===== src/rtl/imu_frame_assembler_if.sv =====
// Byte-stream input and frame-stream output of the IMU frame assembler.
// The assembler takes the slave modport; the producer/consumer side takes master.
interface imu_frame_assembler_if #(
  parameter int unsigned NUM_AXES = 3
);
  logic [7:0]             byte_data;
  logic                   byte_valid;
  logic                   byte_first;
  logic                   byte_err;
  logic [16*NUM_AXES-1:0] frame_data;
  logic                   frame_valid;
  logic                   frame_ready;

  modport master (
    output byte_data, byte_valid, byte_first, byte_err, frame_ready,
    input  frame_data, frame_valid
  );

  modport slave (
    input  byte_data, byte_valid, byte_first, byte_err, frame_ready,
    output frame_data, frame_valid
  );
endinterface


===== src/rtl/imu_frame_assembler.sv =====
// Packs a big-endian byte burst into NUM_AXES signed 16-bit samples with a single-entry output buffer.
// Optional offset subtraction with saturation is enabled by defining IMU_FRAME_OFFSET_EN.
module imu_frame_assembler #(
  parameter int unsigned NUM_AXES       = 3,
  parameter int unsigned TIMEOUT_CYCLES = 4096,
  parameter int unsigned CNT_W          = 16
) (
  input  logic                   clk,
  input  logic                   rst_n,
  imu_frame_assembler_if.slave   bus,
  input  logic [16*NUM_AXES-1:0] offset_in,
  output logic                   err_pulse,
  output logic [7:0]             drop_cnt,
  output logic [CNT_W-1:0]       frame_cnt
);

  localparam int unsigned IDX_W = (NUM_AXES > 1) ? $clog2(NUM_AXES) : 1;
  localparam int unsigned GAP_W = $clog2(TIMEOUT_CYCLES + 1);
  localparam logic [IDX_W-1:0] LAST_IDX  = IDX_W'(NUM_AXES - 1);
  localparam logic [GAP_W-1:0] GAP_LIMIT = GAP_W'(TIMEOUT_CYCLES - 1);

  typedef enum logic [1:0] {IDLE, HI, LO, PUBLISH} state_t;

  state_t                 state;
  logic [IDX_W-1:0]       idx;
  logic [GAP_W-1:0]       gap;
  logic [16*NUM_AXES-1:0] stage;
  logic [16*NUM_AXES-1:0] pub;
  logic [16*NUM_AXES-1:0] frame_q;
  logic                   valid_q;

  assign bus.frame_data  = frame_q;
  assign bus.frame_valid = valid_q;

`ifdef IMU_FRAME_OFFSET_EN
  logic [16:0] diff;

  // 17-bit signed difference; bits 16 and 15 disagree only on overflow.
  always_comb begin
    pub  = '0;
    diff = '0;
    for (int unsigned a = 0; a < NUM_AXES; a++) begin
      diff = {stage[16*a+15], stage[16*a +: 16]} - {offset_in[16*a+15], offset_in[16*a +: 16]};
      if (diff[16] != diff[15])
        pub[16*a +: 16] = diff[16] ? 16'h8000 : 16'h7FFF;
      else
        pub[16*a +: 16] = diff[15:0];
    end
  end
`else
  logic unused_offset;

  assign unused_offset = ^offset_in;

  always_comb begin
    pub = stage;
  end
`endif

  always_ff @(posedge clk or negedge rst_n) begin
    if (!rst_n) begin
      state     <= IDLE;
      idx       <= '0;
      gap       <= '0;
      stage     <= '0;
      frame_q   <= '0;
      valid_q   <= 1'b0;
      err_pulse <= 1'b0;
      drop_cnt  <= '0;
      frame_cnt <= '0;
    end else begin
      err_pulse <= 1'b0;
      if (valid_q && bus.frame_ready)
        valid_q <= 1'b0;

      case (state)
        IDLE: begin
          if (bus.byte_valid && bus.byte_first) begin
            stage[15:8] <= bus.byte_data;
            idx         <= '0;
            gap         <= '0;
            state       <= LO;
          end
        end

        HI, LO: begin
          // Priority: abort, then resync/byte, then gap timeout.
          if (bus.byte_err) begin
            err_pulse <= 1'b1;
            state     <= IDLE;
          end else if (bus.byte_valid && bus.byte_first) begin
            err_pulse   <= 1'b1;
            stage[15:8] <= bus.byte_data;
            idx         <= '0;
            gap         <= '0;
            state       <= LO;
          end else if (bus.byte_valid) begin
            gap <= '0;
            if (state == HI) begin
              stage[{idx, 4'd8} +: 8] <= bus.byte_data;
              state                   <= LO;
            end else begin
              stage[{idx, 4'd0} +: 8] <= bus.byte_data;
              if (idx == LAST_IDX) begin
                state <= PUBLISH;
              end else begin
                idx   <= idx + 1'b1;
                state <= HI;
              end
            end
          end else if (gap == GAP_LIMIT) begin
            err_pulse <= 1'b1;
            state     <= IDLE;
          end else begin
            gap <= gap + 1'b1;
          end
        end

        PUBLISH: begin
          state <= IDLE;
          if (!valid_q || bus.frame_ready) begin
            frame_q   <= pub;
            valid_q   <= 1'b1;
            frame_cnt <= frame_cnt + 1'b1;
          end else if (drop_cnt != 8'hFF) begin
            drop_cnt <= drop_cnt + 1'b1;
          end
        end

        default: state <= IDLE;
      endcase
    end
  end

endmodule

===== src/flat_wrapper.sv =====
// flat-port wrapper written by rule: the top's interface ports become plain ports
module imu_frame_assembler_flat 
#(
  parameter int unsigned NUM_AXES       = 3,
  parameter int unsigned TIMEOUT_CYCLES = 4096,
  parameter int unsigned CNT_W          = 16
)
  (clk, rst_n, offset_in, err_pulse, drop_cnt, frame_cnt, bus_byte_data, bus_byte_valid, bus_byte_first, bus_byte_err, bus_frame_ready, bus_frame_data, bus_frame_valid);
  imu_frame_assembler_if #(.NUM_AXES(NUM_AXES)) bus_i ();
  input  logic clk;
  input  logic rst_n;
  input  logic [16*NUM_AXES-1:0] offset_in;
  output logic err_pulse;
  output logic [7:0] drop_cnt;
  output logic [CNT_W-1:0] frame_cnt;
  input wire logic [$bits(bus_i.byte_data)-1:0] bus_byte_data;
  input wire logic [$bits(bus_i.byte_valid)-1:0] bus_byte_valid;
  input wire logic [$bits(bus_i.byte_first)-1:0] bus_byte_first;
  input wire logic [$bits(bus_i.byte_err)-1:0] bus_byte_err;
  input wire logic [$bits(bus_i.frame_ready)-1:0] bus_frame_ready;
  output wire logic [$bits(bus_i.frame_data)-1:0] bus_frame_data;
  output wire logic [$bits(bus_i.frame_valid)-1:0] bus_frame_valid;
  assign bus_i.byte_data = bus_byte_data;
  assign bus_i.byte_valid = bus_byte_valid;
  assign bus_i.byte_first = bus_byte_first;
  assign bus_i.byte_err = bus_byte_err;
  assign bus_i.frame_ready = bus_frame_ready;
  assign bus_frame_data = bus_i.frame_data;
  assign bus_frame_valid = bus_i.frame_valid;
  imu_frame_assembler #(.NUM_AXES(NUM_AXES), .TIMEOUT_CYCLES(TIMEOUT_CYCLES), .CNT_W(CNT_W)) u_core (.clk(clk), .rst_n(rst_n), .bus(bus_i), .offset_in(offset_in), .err_pulse(err_pulse), .drop_cnt(drop_cnt), .frame_cnt(frame_cnt));
endmodule

===== config.mk =====
export PLATFORM = ihp-sg13g2
export DESIGN_NAME = imu_frame_assembler_flat
export DESIGN_NICKNAME = d
export VERILOG_FILES = /design/src/rtl/imu_frame_assembler_if.sv /design/src/rtl/imu_frame_assembler.sv /design/src/flat_wrapper.sv
export SDC_FILE = /design/constraint.sdc
export NUM_CORES = 1
export LEC_CHECK = 0
export BUFFER_PORTS_ARGS = -buffer_cell sg13g2_buf_2
export CAP_MARGIN = 20
export CORE_AREA = 22 22 199 202
export CTS_CLUSTER_SIZE = 8
export DETAILED_ROUTE_END_ITERATION = 8
export DIE_AREA = 0 0 221 224
export GPL_TIMING_DRIVEN = 0
export SLEW_MARGIN = 5
export SYNTH_ARGS = -nofsm -noshare
export SYNTH_HDL_FRONTEND = slang
export SYNTH_SLANG_ARGS = --single-unit

===== constraint.sdc =====
create_clock -name clk -period 2.6 [get_ports clk]
set_input_delay 0.39 -clock clk [delete_from_list [all_inputs] [get_ports clk]]
set_output_delay 0.39 -clock clk [all_outputs]
set_load 0.05 [all_outputs]

==> flow_summary.yaml, run 1 <==
routing:
  drt-initial-drc-count: 194
  drt.antenna.violating_nets: 0
  drt_wl_cell_um: 32.2
  drt-vias-per-instance: 6.25
  routed-via-count: 4039
  route.metal4.wl_um: 268
  wl_metal3_mm: 8.71
  drt_wl_total_mm: 20.8
  wl_metal2_mm: 11.8
  firstDrtPassIters: 4
  drcViolationCount: 0
cts:
  clock_pin_slew_reported_for_the_worst_setup_and_hold_paths_after_clock_tree_synthesis_ns: 0.03
  cts_tree: "done"
  htree_levels: 5
  clock_tree.buffer_depth: 3
  postCtsResizedCells: 0
  clk-insertion-delay-late_ns: 0.37
  cts.repair_timing.setup_buffer_count: 0
  cts_root_buffer: "buf_8"
  cts_made_buffers: 49
  hold_buffers: 0
  clock_sinks: 139
min_path:
  timing.hold.worst_path_depth: 1
  holdPathEnd: "u_core.frame_cnt[15]"
  worst_hold_path_type: "reg -> reg"
  timing.hold.worst.start: "u_core.frame_cnt[15]"
worst_setup_path:
  reg_to_reg_critical_path_endpoint: "u_core.frame_cnt[1]"
  reg2reg_setup_slack_ns: 0.88
  regToRegStartpoint: "u_core.state[1]"
  timing.critical_path.from_type: "flop"
  cp_data_arrival_time_ns: 1.96
  critPathRequiredTime_ns: 2.84
  end_kind: "flop"
  worst_reg_to_reg_path_cell_count: 9
  cp_max_fo: 8
  timing_worst_setup_path_type: "reg -> reg"
  worst_setup_path_startpoint: "u_core.state[1]"
floorplanning:
  floorplan.initialDensity_pct: 34.2
  placeableCoreArea_mm2: 0.0314
  ios: 136
  core.rowCount: 47
  floorplan.die.height_um: 224
  tap_cells: 0
  design.die.area_mm2: 0.0495
  dieWidth_um: 221
yosys:
  synthDistinctLibCells: 29
  synth_top_flop_cell: "dfrbpq_1"
  mappedNetlistNets: 522
  synth.cells.most_frequent: "dfrbpq_1, mux2_1, nand2_1, o21ai_1, buf_1"
  synth_seq_area_share_pct: 63.4
  avgSynthCellArea_um2: 23.4
  total_standard_cell_area_after_synthesis_mm2: 0.0107
  yosys.cell_count.top_type: "dfrbpq_1"
  synth_top_cells_by_area: "dfrbpq_1, mux2_1, xnor2_1"
  synthesis.instances: 460
  synth-warning-count: 1
  synth_seq_cells: 139
  yosys.area.top_type_share_pct: 63.4
  synth_top_area_cell: "dfrbpq_1"
grt:
  gr-total-overflow: 0
  gr-usage-metal2_pct: 14.8
  metal3_track_utilization_from_global_routing_pct: 8.66
  grt_pass1_vias: 4340
  grt_usage_pct: 5.70
  grt_max_degree: 17
  grt-busiest-layer: "Metal2"
  global_route_wire_length_before_repair_mm: 32.1
  gr-usage-metal4_pct: 0.0176
  antenna_found_initial: 0
finish:
  flow.area_growth_from_synthesis_pct: 24.5
  multiInputGateArea_mm2: 0.00364
  antenna_cells: 0
  final.fill_count: 1815
  num-nets-final: 699
  final-seq-area_mm2: 0.00681
  finalNonFillerCells: 646
  layout-drive-gt1-share_pct: 22.1
timing:
  timing.final.crit_share_pct: 66.1
  achievable-frequency_mhz: 582
  drv_slew: 0
  fin_skew_ns: 0.0127
  grt_setup_unrepaired: "no"
  timing_worst_slew_pin_value_ns: 0.333
  timing.final.hold_violations: 0
  setup_total_neg_slack_ns: 0
  maxSlewHeadroom_pct: 86.7
  fanout_violations: 1
  setup_viol_count_final: 0
  period_needed_ns: 1.72
power_and_ir_drop:
  power.ir.vdd_worst_mv: 11.1
  pwr_density_cell_mw_per_mm2: 486
  power.static_leakage_nw: 1220
placement:
  place.detailed.hpwl_mm: 15.1
  place.detailed.instances: 586
  portBuffers: 86
  globalplace.congestion: 0.484
run_status:
  violations: "fanout limit"
  outcome: "complete, but fails checks"
flow_run:
  drv.max_cap_violation_count: 0
## flip-flops by register name, summed over array words and instances, names as in the netlist
| register | flops |
|---|---|
| u_core.bus.frame_data | 48 |
| u_core.bus.frame_valid | 1 |
| u_core.drop_cnt | 8 |
| u_core.err_pulse | 1 |
| u_core.frame_cnt | 16 |
| u_core.gap | 13 |
| u_core.idx | 2 |
| u_core.pub | 48 |
| u_core.state | 2 |
## area by class of cell
type | instances | area share [%]
inverter | 9 | 0.366
sequential | 139 | 50.9
timing repair buffer | 126 | 8.00
buffer | 25 | 1.82
multi-input combinational | 287 | 27.2
clock buffer | 49 | 11.2
clock inverter | 11 | 0.448
## per-stage QoR
stage	total power, W	util, %	hold slack, ns	setup WS [ns]	cell area (um^2)
2_1_floorplan	0.00368	-	0.263	1.14	10700
3_3_place_gp	0.00389	36.7	0.271	0.334	11500
3_5_place_dp	0.00391	37.6	0.274	0.819	11800
4_1_cts	0.00654	42.6	0.259	0.841	13400
5_1_grt	0.00670	42.6	0.246	0.738	13400
6_report	0.00650	42.6	0.279	0.882	13400
## where the power goes
part           switching [W]  internal [W]  total (W)
combinational       0.000349      0.000213   0.000561
sequential          0.000103       0.00322    0.00332
clock               0.000788       0.00183    0.00262
## critical path, stage by stage (launching register included)
cell and delay (ns):
dfrbpq_1 0.21, buf_16 0.09, buf_1 0.15, nand2_2 0.17, nor2_1 0.08, buf_1 0.22, buf_1 0.18, buf_1 0.26
nand2_1 0.12, xnor2_1 0.10
## layer usage
layer	part of all wire [%]	up-vias
Metal1	-	2080
Metal5	0	-
Metal3	42	46
Metal4	1.3	0
Metal2	57	1913
## cells by family after synthesis
family,Yosys count,synth area share [%]
DFF,139,63.4
AOI/OAI and AO/OA,43,3.87
muxes,98,16.6
and+or+nand+nor,125,10.6
xor gates and xnor gates,21,2.84
buffers and inverters,34,2.72
## worst max-delay path by stage
stage	cells past startpoint	to	slack (ns)
floorplan	6	u_core.frame_cnt[15]	1.14
global placement	1	u_core.frame_cnt[15]	0.33
detailed placement	9	u_core.pub[3]	0.82
CTS	8	u_core.bus.frame_data[14]	0.84
global route	9	u_core.frame_cnt[1]	0.74
finish	9	u_core.frame_cnt[1]	0.88
## cells in the final DEF, fill, tap and decap left out, types with 5 or more instances in the layout
| cell type | count |
|---|---|
| nand4_1 | 6 |
| and2_1 | 15 |
| nand2b_1 | 15 |
| buf_8 | 34 |
| nand3_1 | 18 |
| buf_1 | 59 |
| nor3_1 | 8 |
| buf_16 | 17 |
| nand2_1 | 23 |
| inv_1 | 20 |
| xnor2_1 | 16 |
| nor2b_1 | 8 |
| mux2_1 | 98 |
| nor2_1 | 13 |
| a21oi_1 | 14 |
| o21ai_1 | 20 |
| xor2_1 | 5 |
| nor4_1 | 5 |
| dfrbpq_1 | 139 |
| a21o_1 | 5 |
| buf_2 | 90 |
Power figures use the tool's default switching activity.
==> inputs of run 2 (changes only) <==
Clock period 2.6 ns to 1.5 ns, I/O delays scaled along.
==> flow_summary.yaml, run 2 (synthesis gave the netlist of run 1 again) <==
finish:
  final-seq-area_mm2: 0.00681
  final.fill_count: 1808
  final_common_cell: "dfrbpq_1"
  multiInputGateArea_mm2: 0.00365
  num-nets-final: 704
  antenna_cells: 0
  flow.area_growth_from_synthesis_pct: 25.3
  finalNonFillerCells: 651
  layout-drive-gt1-share_pct: 24.1
  layout.cells.most_common_list: "dfrbpq_1, buf_2, mux2_1, buf_1, buf_8"
cts:
  htree_levels: 5
  cts_root_buffer: "buf_8"
  clock_sinks: 139
  cts_tree: "done"
  cts_made_buffers: 49
  clock_pin_slew_reported_for_the_worst_setup_and_hold_paths_after_clock_tree_synthesis_ns: 0.03
  clk-insertion-delay-late_ns: 0.37
  clock_tree.buffer_depth: 3
grt:
  global_route_wire_length_before_repair_mm: 32.2
  gr-total-overflow: 0
  antenna_found_initial: 0
  grt_usage_pct: 5.72
  grt_pass1_vias: 4361
  grt_max_degree: 17
worst_setup_path:
  timing_worst_setup_path_type: "reg -> reg"
  regToRegStartpoint: "u_core.state[1]"
  critical-path-max-stage-delay_ns: 0.20
  path_cells: "buf_16, buf_8, nand2_2, buf_2, nor4_2, and4_1, buf_8, nand4_1, xnor2_1"
  reg_to_reg_critical_path_endpoint: "u_core.frame_cnt[15]"
  setup.worst_path.end: "u_core.frame_cnt[15]"
  worst_reg_to_reg_path_cell_count: 9
  timing.critical_path.from_type: "flop"
  worst_setup_path_startpoint: "u_core.state[1]"
  cp_max_fo: 8
  critPathRequiredTime_ns: 1.74
  cp_slowest_cell: "dfrbpq_2"
  end_kind: "flop"
  cp_data_arrival_time_ns: 1.61
  reg2reg_setup_slack_ns: 0.13
  cp_common_cell: "buf_8"
placement:
  place.detailed.instances: 586
  portBuffers: 86
  dpl_worst_slack_ns: -0.243
  place.detailed.hpwl_mm: 15.1
  globalplace.congestion: 0.484
timing:
  maxSlewHeadroom_pct: 87.5
  timing.final.crit_share_pct: 91.3
  setup_viol_count_final: 0
  grt_setup_unrepaired: "no"
  fanout_violations: 1
  final.hold.worst_slack_ns: 0.121
  fin_skew_ns: 0.0124
  timing.final.hold_violations: 0
  setup_total_neg_slack_ns: 0
  drv_slew: 0
  period_needed_ns: 1.37
  achievable-frequency_mhz: 730
  finalWorstSetupSlack_ns: 0.131
  timing_worst_slew_pin_value_ns: 0.312
routing:
  routed-via-count: 4050
  drt_wl_cell_um: 32.1
  firstDrtPassIters: 4
  drt.antenna.violating_nets: 0
  drcViolationCount: 0
  drt-vias-per-instance: 6.22
  drt_wl_total_mm: 20.9
  drt-initial-drc-count: 176
power_and_ir_drop:
  pwr_density_cell_mw_per_mm2: 839
  power.ir.vdd_worst_mv: 19.2
  power.static_leakage_nw: 1220
min_path:
  worst_hold_path_type: "in -> reg"
floorplanning:
  placeableCoreArea_mm2: 0.0314
  tap_cells: 0
  floorplan.initialDensity_pct: 34.2
  floorplan.die.height_um: 224
  design.die.area_mm2: 0.0495
  core.rowCount: 47
  ios: 136
  dieWidth_um: 221
flow_run:
  drv.max_cap_violation_count: 0
run_status:
  violations: "fanout limit"
  outcome: "complete, but fails checks"
-- run 2: worst min path at each step --
| stage | slack (ns) | start | depth (start not counted) | to |
|---|---|---|---|---|
| floorplan | 0.26 | u_core.gap[11] | 2 | u_core.gap[11] |
| global placement | 0.27 | u_core.frame_cnt[15] | 1 | u_core.frame_cnt[15] |
| detailed placement | 0.27 | u_core.frame_cnt[15] | 1 | u_core.frame_cnt[15] |
| CTS | 0.09 | bus_byte_data[2] | 2 | u_core.pub[42] |
| global route | 0.08 | bus_byte_data[2] | 2 | u_core.pub[18] |
| finish | 0.12 | bus_byte_data[1] | 2 | u_core.pub[1] |
-- run 2: routing by layer --
metal   global-route usage, %  vias up  share of wire, %  wire length, um
Metal1                      -     2090                 -                -
Metal2                   14.8     1915                57            12000
Metal3                   8.70       45                42             8730
Metal4                 0.0176        0              0.79              165
Metal5                      0        -                 0                0
-- run 2: area by class of cell --
type | count | area share [%]
Multi-Input combinational cell | 287 | 27.1
Timing Repair Buffer | 131 | 8.52
Inverter | 9 | 0.364
Sequential cell | 139 | 50.6
Clock buffer | 49 | 11.2
Clock inverter | 11 | 0.445
Buffer | 25 | 1.82
-- run 2: worst max-delay path: cells and delay by family (launching register included) --
kind	cells	cell delay [ns]
buffers and inverters	4	0.34
xor gates and xnor gates	1	0.12
and+or+nand+nor	4	0.59
DFF	1	0.20
-- run 2: power by group --
group	internal, W	total [W]	switching, W
sequential	0.00558	0.00576	0.000180
clock	0.00318	0.00455	0.00137
combinational	0.000376	0.000983	0.000607
total	0.00913	0.0113	0.00216
-- run 2: metrics by stage --
stage	instance area (um^2)	power, W	utilization, %
2_1_floorplan	10700	0.00639	-
3_5_place_dp	11800	0.00678	37.6
6_report	13500	0.0113	42.9
5_1_grt	13500	0.0116	42.9
4_1_cts	13400	0.0113	42.8
3_3_place_gp	11500	0.00675	36.7
-- run 2: timing repair --
item	CTS	global route
hold buffers	0	0
pin swaps	2	4
resized for setup	7	9
setup buffers	4	1
setup endpoints to repair	48	44
